===== config.mk =====
export PLATFORM = asap7
export DESIGN_NAME = mm_bank_rd_seq
export DESIGN_NICKNAME = d
export VERILOG_FILES = /design/src/rtl/mm_bank_rd_seq.sv
export SDC_FILE = /design/constraint.sdc
export NUM_CORES = 1
export LEC_CHECK = 0
export ABC_AREA = 1
export BUFFER_PORTS_ARGS = -buffer_cell BUFx3_ASAP7_75t_R
export CORE_MARGIN = 1
export CORE_UTILIZATION = 60
export CORNER = BC
export CTS_BUF_LIST = BUFx2_ASAP7_75t_R BUFx4_ASAP7_75t_R BUFx8_ASAP7_75t_R
export DETAILED_ROUTE_END_ITERATION = 16
export GPL_ROUTABILITY_DRIVEN = 1
export PLACE_DENSITY = 0.85
export SLEW_MARGIN = 20
export SYNTH_ARGS = -nofsm -noshare
export SYNTH_HDL_FRONTEND = slang
export SYNTH_SLANG_ARGS = --single-unit
export TNS_END_PERCENT = 100

===== constraint.sdc =====
# times in ps, capacitances in fF
create_clock -name clk -period 990 [get_ports clk]
set_input_delay 0 -clock clk [delete_from_list [all_inputs] [get_ports clk]]
set_output_delay 0 -clock clk [all_outputs]
set_load 10 [all_outputs]

===== src/rtl/mm_bank_rd_seq.sv =====
// Skewed burst read sequencer for the banked M10K operand store.
// Lane i trails lane 0 by i cycles so data lands as a diagonal wavefront.
module mm_bank_rd_seq #(
  parameter int N_BANKS        = 16,
  parameter int W              = 8,
  parameter int DEPTH_PER_BANK = 1024,
  parameter int AW             = $clog2(DEPTH_PER_BANK),
  parameter int RD_LAT         = 1
) (
  input  logic                           clk,
  input  logic                           rst_n,
  input  logic                           start,
  input  logic [AW-1:0]                  base_addr,
  input  logic [AW:0]                    k_len,
  output logic                           busy,
  output logic                           done,
  output logic [N_BANKS-1:0]             bank_en,
  output logic [N_BANKS-1:0][AW-1:0]     bank_addr,
  input  logic [N_BANKS-1:0][W-1:0]      bank_dout,
  output logic [N_BANKS-1:0]             feed_valid,
  output logic [N_BANKS-1:0][W-1:0]      feed_data
);

  localparam int TW = $clog2(DEPTH_PER_BANK + N_BANKS) + 1;

  typedef enum logic [1:0] {
    S_IDLE,
    S_RUN,
    S_DRAIN,
    S_FIN
  } state_t;

  state_t state, state_nxt;

  logic [TW-1:0] t, t_nxt, t_last;
  logic [AW-1:0] base_q, base_nxt;
  logic [AW:0]   len_q, len_nxt;

  logic [N_BANKS-1:0]            en_nxt;
  logic [N_BANKS-1:0][AW-1:0]    addr_nxt;
  logic [N_BANKS-1:0][TW-1:0]    off;
  logic [RD_LAT-1:0][N_BANKS-1:0] vpipe;

  // Last t of the run: lane N_BANKS-1 issues its final read here.
  assign t_last = TW'(len_q) + TW'(N_BANKS) - TW'(2);

  always_comb begin
    state_nxt = state;
    t_nxt     = t;
    base_nxt  = base_q;
    len_nxt   = len_q;
    unique case (state)
      S_IDLE: begin
        if (start) begin
          if (k_len != '0) begin
            state_nxt = S_RUN;
            t_nxt     = '0;
            base_nxt  = base_addr;
            len_nxt   = k_len;
          end else begin
            state_nxt = S_FIN;
          end
        end
      end
      S_RUN: begin
        if (t == t_last) begin
          state_nxt = S_DRAIN;
          t_nxt     = '0;
        end else begin
          t_nxt = t + 1'b1;
        end
      end
      S_DRAIN: begin
        if (t == TW'(RD_LAT - 1)) begin
          state_nxt = S_FIN;
        end else begin
          t_nxt = t + 1'b1;
        end
      end
      S_FIN: begin
        state_nxt = S_IDLE;
      end
      default: begin
        state_nxt = S_IDLE;
      end
    endcase
  end

  // Enables are precomputed from next-cycle t so they leave a register.
  always_comb begin
    en_nxt   = '0;
    addr_nxt = bank_addr;
    off      = '0;
    for (int i = 0; i < N_BANKS; i++) begin
      off[i]    = t_nxt - TW'(i);
      en_nxt[i] = (state_nxt == S_RUN)
                  && (t_nxt >= TW'(i))
                  && (off[i] < TW'(len_nxt));
      if (en_nxt[i]) begin
        addr_nxt[i] = base_nxt + off[i][AW-1:0];
      end
    end
  end

  always_ff @(posedge clk) begin
    if (!rst_n) begin
      state     <= S_IDLE;
      t         <= '0;
      base_q    <= '0;
      len_q     <= '0;
      bank_en   <= '0;
      bank_addr <= '0;
    end else begin
      state     <= state_nxt;
      t         <= t_nxt;
      base_q    <= base_nxt;
      len_q     <= len_nxt;
      bank_en   <= en_nxt;
      bank_addr <= addr_nxt;
    end
  end

  always_ff @(posedge clk) begin
    if (!rst_n) begin
      vpipe <= '0;
    end else begin
      vpipe[0] <= bank_en;
      for (int k = 1; k < RD_LAT; k++) begin
        vpipe[k] <= vpipe[k-1];
      end
    end
  end

  assign feed_valid = vpipe[RD_LAT-1];

  always_comb begin
    feed_data = '0;
    for (int i = 0; i < N_BANKS; i++) begin
      if (feed_valid[i]) begin
        feed_data[i] = bank_dout[i];
      end
    end
  end

  assign busy = (state != S_IDLE);
  assign done = (state == S_FIN);

endmodule


# Word level (Yosys, flattened, before mapping)
# Cells that the tools add are included.
# classes
add_sub_neg	34
n_lt_le_gt_ge	31
eq_ne	5
mux	32
reduce_logical	35
# ops
cell	count
$lt A12 B11 Y1	16
$add A10 B10 Y10	16
$mux W8	16
$ge A12 B4 Y1 const B	8
$sub A12 B4 Y12 const B	8
$ge A12 B3 Y1 const B	4
$mux W12	4
$sub A12 B3 Y12 const B	4
$pmux W12 S3	1
$sub A12 B2 Y12 const B	3
$mux W11	3
$logic_and A1 B1 Y1	31
$mux W10	3
$ge A12 B2 Y1 const B	2
$add A11 B5 Y12 const B	1
$add A12 B1 Y12 const B	1
$eq A12 B12 Y1	1
$ge A12 B1 Y1 const B	1
$logic_not A12 Y1	1
$sub A12 B1 Y12 const B	1
$reduce_bool A11 Y1	1
$mux W2	4
$pmux W2 S4	1
$eq A2 B1 Y1 const B	2
other kinds (3)	4
# word_totals
ff_bits	227
input_bits	152
out_inout_bits	322
word_cells	159

# Depth between registers and ports, before layout
# Gate-level depths: netlist (run 1).
# logic_depth
depth_word	8
depth_mapped	32
ltp_nobuf	29

# Worst setup path after synthesis (run 1)
# OpenSTA, ideal clock, no wires.
# synth_timing
path_kind	register to register
startpoint	register len_q[3]
endpoint	register bank_addr[59] in the netlist's numbering
setup_time_ps	15.4
t_arrival_ps	567.2
required_time_ps	974.6
setup_slack_ps	407.4
stages_incl_launch_ff	26
n_path_buf	1
period_less_slack_ps	582.6
path_cell_list	DFFHQNx1 > INVx1 > OAI21x1 > XOR2x2 > NOR2x1 > NOR2x1 > NAND2x1 > NOR2x1 > AOI21x1 > NAND2x1 > AOI21x1 > BUFx3 > NOR2x1 > NAND2x1 > NAND2x1 > FAx1 > FAx1 > INVx1 > FAx1 > INVx1 > OAI21x1 > AOI21x1 > AOI21x1 > XOR2x2 > OAI21x1 > NOR2x1
# synth_via
elab_chain_len	8
elab_cells_between_ends	17
cone_classes	add/sub (4); order compare (2); eq/ne (2); mux (7); reduce/logical (2)
# synth_lines
element	line_no	rtl
start, declared	37	logic [AW:0] len_q, len_nxt;
start signal, assigned	117	len_q <= len_nxt;
$add A11 B5 Y12	45	assign t_last = TW'(len_q) + TW'(N_BANKS) - TW'(2);
$sub A12 B2 Y12	45	
$eq A12 B12 Y1	66	if (t == t_last) begin
$mux W12 or $mux W2 (tied branches)	66	
$pmux W12 S3 or $pmux W2 S4 (tied branches)	52	unique case (state)
$sub A12 B3 Y12, or another cell as far along	95	off[i] = t_nxt - TW'(i);
$lt A12 B11 Y1 or $logic_and A1 B1 Y1 (tied branches)	98, 97	
$logic_and A1 B1 Y1	98	&& (off[i] < TW'(len_nxt));
end signal, assigned	119	bank_addr <= addr_nxt;
end, declared	18	output logic [N_BANKS-1:0][AW-1:0] bank_addr,
# Parallel ways exist; a longest one is shown, timed or not.
# A chain may end at the register's enable or synchronous reset.

# Worst setup path after layout (run 1)
# layout_timing
startpoint	register len_q[1]
endpoint	register bank_addr[59] in the netlist's numbering
# Same word-level chain as after synthesis.

==> metrics.cfg, run 1 <==
[timing]
rsz0062_at_grt=no
finalSetupTns_ps=0
relSlewSlack_pct=30.1
hold_violations=0
tightest_slew_ps=224
setup_slack_ps=316
clock-skew-final_ps=3.88
finalMaxSlewViolations=0
fmax_ghz=1.48
setup_viol=0
timing.final.crit_share_pct=68.1
finalCriticalPeriod_ps=674

[synthesis]
syn-num-nets=3510
syn_avg_cell_area_sq_um=0.108
ys_ff_latch=227
yosysWarnings=1
synth_seq_area_share_pct=18.4
syn-instance-count=3326
syn-cell-area_sq_um=360
synthDistinctLibCells=40

[cells_and_area]
seq_area_sq_um=66.2
fill_cells=3426
mostFrequentLayoutCells=INVx1, NAND2x1, BUFx3
final_common_cell=INVx1
area_growth_pct=13.0
drive_gt1_share_pct=30.9
antenna_cells=0
multi_input_area_sq_um=258
nNetsFinal=3921

[routing]
viasPerCell=7.20
totalWireLength_um=9140
drc=0
ant_nets=0
routedWlPerCell_um=2.32
drtPass1Iterations=4
via_count=28300
drtIter0Drc=407

[worst_setup_path]
reg2regPathDepth=24
end_kind=flop
crit_arrival_ps=729
required_ps=1045
r2r_setup_slack_ps=316
start_kind=flop
path_class=flop to flop
timing.rr.end=bank_addr[59]$_SDFFE_PN0P_
r2r_start=len_q[1]$_SDFF_PN0_
path_max_fanout=10

[floorplanning]
fp.dieArea_sq_um=702
coreArea_sq_um=594
start_util_pct=60.5
die_h_um=26.5
die_w_um=26.5
ios=474
rows=90

[clock_network]
cts.sinks=227
path_clk_slew_ps=13
cts_made_buffers=26
clock-root-buffer=BUFx8
cts_tree=done
post-cts-setup-buffers=0
clock_latency_ps=66
cts_buffer_depth=3
htree_levels=1

[global_routing]
grt_max_degree=71
grt_pass1_wl_um=13800
grt_remaining_overflow=0
grt_usage_pct=15.3
grt_pass1_vias=25700

[pwr]
vdd_ir_drop_max_mv=1.05
p_leak_nw=290
power.density_nw_per_um2=2710

[job]
maxCapViolations=0

[place]
dp_hpwl_um=7010
numPortBuffers=473
pre_cts_ws_ps=324
gp_congestion=0.649

[min_path]
hold_path_depth=4
min_path_type=input port to flop
holdPathEnd=bank_en[3]$_SDFF_PN0_
hold_start=rst_n

[outcome]
status=completed

-- critical path, stage by stage, from the launching register on --
cell      delay (ps)
DFFHQNx1          61
NAND2x2           26
OAI21x1           30
XOR2x2            33
NOR2x1            13
NOR2x1            13
NAND2x1           13
NOR2x1            11
AOI21x1           21
NAND2x1           11
AOI21x1           40
NOR2x1            60
NAND2x1           47
NAND2x1           32
FAx1              60
FAx1              43
INVx1             19
FAx1              23
INVx1             16
OAI21x1           12
AOI21x1           14
AOI21x1            9
XOR2x2            25
OAI21x1            8
NOR2x1            11
-- cell families after synthesis --
group	after synthesis	synth area share (%)
and+or+nand+nor	1392	35.8
xor gates and xnor gates	232	10.4
DFF	227	18.4
adders and majority gates	56	2.69
buffers and inverters	692	9.81
AOI/OAI and AO/OA	727	22.9
-- through the flow --
stage	std cells	utilization [%]	area [sq um]	total power, mW	hold WS, ps
final	3932	68.4	407	1.10	2.05
after CTS	3928	68.3	406	1.10	0.495
after detailed placement	3850	66.9	397	0.836	30.7
after global placement	3844	66.7	396	0.833	30.7
after global routing	3932	68.4	407	1.13	1.97
after floorplan	3326	-	360	0.770	15.8
-- power breakdown --
group	switching, mW	internal [mW]
Clock	0.125	0.143
Sequential	0.00415	0.354
Combinational	0.279	0.196
-- cell type report --
cell class / instances / area share [%]
timing repair buffer: 528 / 11.5
sequential: 227 / 16.3
tap: 180 / 1.29
inverter: 547 / 5.92
multi-input combinational: 2407 / 63.5
clock inverter: 4 / 0.0609
clock buffer: 39 / 1.40
-- synth_stat cells, drive strengths merged --
cell type	number	area (sq um)
INV	547	24.0
NAND2	536	47.7
NOR2	481	42.4
OAI21	289	33.7
AOI21	262	30.6
AND2	250	21.9
DFFHQN	227	66.2
XOR2	210	33.7
BUF	145	11.3
AO21	91	7.96
NAND3	58	9.43
OA21	39	3.98
FA	32	6.53
AND3	25	2.19
MAJ	24	3.15
XNOR2	22	3.53
NOR3	19	3.05
AOI22	18	2.62
OR2	12	1.05
OAI22	9	1.31
AO32	6	0.700
AO22	5	0.656
OA211	5	0.583
OR3	3	0.262
OR4	3	0.306
OR5	3	0.350
AND4	2	0.204
AOI211	2	0.350
OA22	1	0.146
-- state kept, by name (all words and copies together) (netlist names) --
signal      count
bank_addr     160
feed_valid     16
state           2
len_q          11
base_q         10
bank_en        16
t              12
-- per-layer routing --
layer / wire length (um) / up-vias / global-route usage, %
M7: 4 / - / 0.0637
M1: - / 11000 / -
M6: 5 / 2 / 0
M3: 4360 / 2058 / 31.3
M5: 342 / 5 / 3.25
M4: 1240 / 383 / 4.82
M2: 3180 / 14900 / 34.8
-- worst max path at each step --
| stage | startpoint | endpoint | cells past startpoint |
|---|---|---|---|
| floorplan | len_q[3]$_SDFF_PN0_ | bank_addr[59]$_SDFFE_PN0P_ | 25 |
| CTS | len_q[3]$_SDFF_PN0_ | bank_addr[59]$_SDFFE_PN0P_ | 24 |
| finish | len_q[1]$_SDFF_PN0_ | bank_addr[59]$_SDFFE_PN0P_ | 24 |
| global placement | len_q[1]$_SDFF_PN0_ | bank_addr[49]$_SDFFE_PN0P_ | 22 |
| detailed placement | len_q[3]$_SDFF_PN0_ | bank_addr[59]$_SDFFE_PN0P_ | 24 |
| global route | len_q[3]$_SDFF_PN0_ | bank_addr[59]$_SDFFE_PN0P_ | 24 |
-- timing repair --
action                    in CTS  in global routing
gates resized for setup        0                  0
hold buffers                  35                  2
hold endpoints to repair      52                  2
No activity file was read; power rests on OpenSTA's default activity.
==> inputs of run 2 (changes only) <==
--- a/config.mk
+++ b/config.mk
@@ -8,12 +8,12 @@
 export ABC_AREA = 1
 export BUFFER_PORTS_ARGS = -buffer_cell BUFx3_ASAP7_75t_R
 export CORE_MARGIN = 1
-export CORE_UTILIZATION = 60
+export CORE_UTILIZATION = 54
 export CORNER = BC
 export CTS_BUF_LIST = BUFx2_ASAP7_75t_R BUFx4_ASAP7_75t_R BUFx8_ASAP7_75t_R
 export DETAILED_ROUTE_END_ITERATION = 16
 export GPL_ROUTABILITY_DRIVEN = 1
-export PLACE_DENSITY = 0.85
+export PLACE_DENSITY = 0.81
 export SLEW_MARGIN = 20
 export SYNTH_ARGS = -nofsm -noshare
 export SYNTH_HDL_FRONTEND = slang
==> constraint.sdc (replaced) <==
# times in ps, capacitances in fF
create_clock -name clk -period 590 [get_ports clk]
set_input_delay 0 -clock clk [delete_from_list [all_inputs] [get_ports clk]]
set_output_delay 0 -clock clk [all_outputs]
set_load 10 [all_outputs]
==> run 2 against run 1 <==
Against the previous run: register-to-register slack got worse by 300 ps; maximum frequency increased by 18%; critical path type unchanged; clock-buffer cell count unchanged; final cell count increased by 3.6%; die area increased by 10%; critical path depth increased by 2; core utilization decreased by 5.6 points; largest power group unchanged; combinational power increased by 69%.
==> metrics.cfg, run 2 (synthesis gave the netlist of run 1 again) <==
[outcome]
status=completed

[routing]
via_count=28600
drc=0
ant_nets=0
drtIter0Drc=453
viasPerCell=7.02
totalWireLength_um=9360
drtPass1Iterations=4
routedWlPerCell_um=2.30

[floorplanning]
ios=474
rows=95
fp.dieArea_sq_um=774
die_h_um=27.8
coreArea_sq_um=661
die_w_um=27.8
start_util_pct=54.5

[cells_and_area]
max_flop_register=bank_addr
largest_reg_flops=160
mostFrequentLayoutCells=BUFx3, INVx1, NAND2x1
final_common_cell=BUFx3
drive_gt1_share_pct=32.4
nNetsFinal=4006
antenna_cells=0
seq_area_sq_um=66.2
multi_input_area_sq_um=258
fill_cells=3686
area_growth_pct=15.3

[clock_network]
post-cts-setup-buffers=0
clock-root-buffer=BUFx8
path_clk_slew_ps=12
cts_made_buffers=27
cts.sinks=227
cts.repair.resized=0
cts_hold_buf=40
cts_buffer_depth=3
htree_levels=1
clock_latency_ps=65
cts_tree=done

[pwr]
vdd_ir_drop_max_mv=1.74
total_power_mw=1.87
power.density_nw_per_um2=4500
p_leak_nw=297

[timing]
tightest_slew_ps=239
hold_violations=0
rsz0062_at_grt=no
fmax_ghz=1.75
clock-skew-final_ps=3.53
finalSetupTns_ps=0
relSlewSlack_pct=25.3
finalCriticalPeriod_ps=570
timing.final.crit_share_pct=96.7
finalMaxSlewViolations=0
setup_viol=0
setup_slack_ps=19.7

[global_routing]
grt_usage_pct=14.2
grt_pass1_wl_um=14000
grt_max_degree=51
grt_remaining_overflow=0
grt_pass1_vias=26100

[worst_setup_path]
path_buf_inv=6
slowest_delay_ps=50
crit_arrival_ps=625
timing.rr.end=bank_addr[59]$_SDFFE_PN0P_
start_kind=flop
path_class=flop to flop
r2r_setup_slack_ps=20
r2r_start=len_q[3]$_SDFF_PN0_
path_max_fanout=8
end_kind=flop
reg2regPathDepth=26
cpLargestDelayFamily=simple AND/OR/NAND/NOR gates
slowest_stage=DFFHQNx1
required_ps=644

[job]
maxCapViolations=0

[place]
gp_congestion=0.689
numPortBuffers=473
dp_hpwl_um=7470
pre_cts_ws_ps=25.9

[min_path]
hold_start=base_addr[7]
hold_path_depth=5
min_path_type=input port to flop
holdPathEnd=base_q[7]$_SDFF_PN0_

run 2: worst max path at each step:
stage | startpoint | to | slack, ps | cells past startpoint
after floorplan | len_q[3]$_SDFF_PN0_ | bank_addr[59]$_SDFFE_PN0P_ | 7 | 25
after global placement | len_q[3]$_SDFF_PN0_ | bank_addr[59]$_SDFFE_PN0P_ | 34 | 26
after detailed placement | len_q[3]$_SDFF_PN0_ | bank_addr[59]$_SDFFE_PN0P_ | 26 | 26
after CTS | len_q[3]$_SDFF_PN0_ | bank_addr[59]$_SDFFE_PN0P_ | 28 | 26
after global routing | len_q[3]$_SDFF_PN0_ | bank_addr[59]$_SDFFE_PN0P_ | 1 | 26
final | len_q[3]$_SDFF_PN0_ | bank_addr[59]$_SDFFE_PN0P_ | 20 | 26
run 2: worst reg2reg max path, stage delays in order (launching register included):
cell and delay [ps]:
DFFHQNx1 50, INVx1 15, OAI21x1 36, NOR2x1 24
XOR2x2 28, NAND2x1 7, NOR2x1 9, NAND2x1 8
OAI21x1 31, OAI21x1 19, NAND2x1 27, BUFx3 27
NAND2x1 22, NAND2x1 27, INVx1 12, NOR2x1 20
INVx1 27, FAx1 37, INVx1 16, FAx1 27
INVx1 14, OAI21x1 9, AOI21x1 12, AOI21x1 12
XOR2x2 26, OAI21x1 8, NOR2x1 10
run 2: through the flow:
step | hold WS [ps] | instance area, sq um | std cells | utilization (%)
after floorplan | 15.8 | 360 | 3326 | -
after global placement | 31.4 | 406 | 3990 | 61.4
after detailed placement | 31.7 | 406 | 3990 | 61.4
after CTS | 0.439 | 415 | 4071 | 62.8
after global routing | 1.72 | 415 | 4072 | 62.8
final | 3.34 | 415 | 4072 | 62.8
run 2: metal layers:
metal / wire (um) / share of wire, % / GRT usage (%) / up-vias
M7: 1 / 0.011 / 0 / -
M6: 3 / 0.032 / 0 / 2
M5: 421 / 4.5 / 3.39 / 8
M4: 1330 / 14 / 4.36 / 414
M3: 4440 / 47 / 29.4 / 2063
M2: 3160 / 34 / 32.0 / 14900
M1: - / - / - / 11100
run 2: area by class of cell:
cell class	instances	area share, %
Multi-Input combinational cell	2407	62.3
Sequential cell	227	15.9
Timing Repair Buffer	612	12.8
Inverter	547	5.80
Tap cell	238	1.67
Clock buffer	39	1.45
Clock inverter	2	0.0386
run 2: report_power, final:
| part | internal (mW) | total, mW | leakage [nW] | switching (mW) |
|---|---|---|---|---|
| registers | 0.595 | 0.601 | 37.4 | 0.00636 |
| clock network | 0.255 | 0.463 | 5.18 | 0.208 |
| logic | 0.332 | 0.803 | 255 | 0.471 |
| total | 1.18 | 1.87 | 297 | 0.685 |
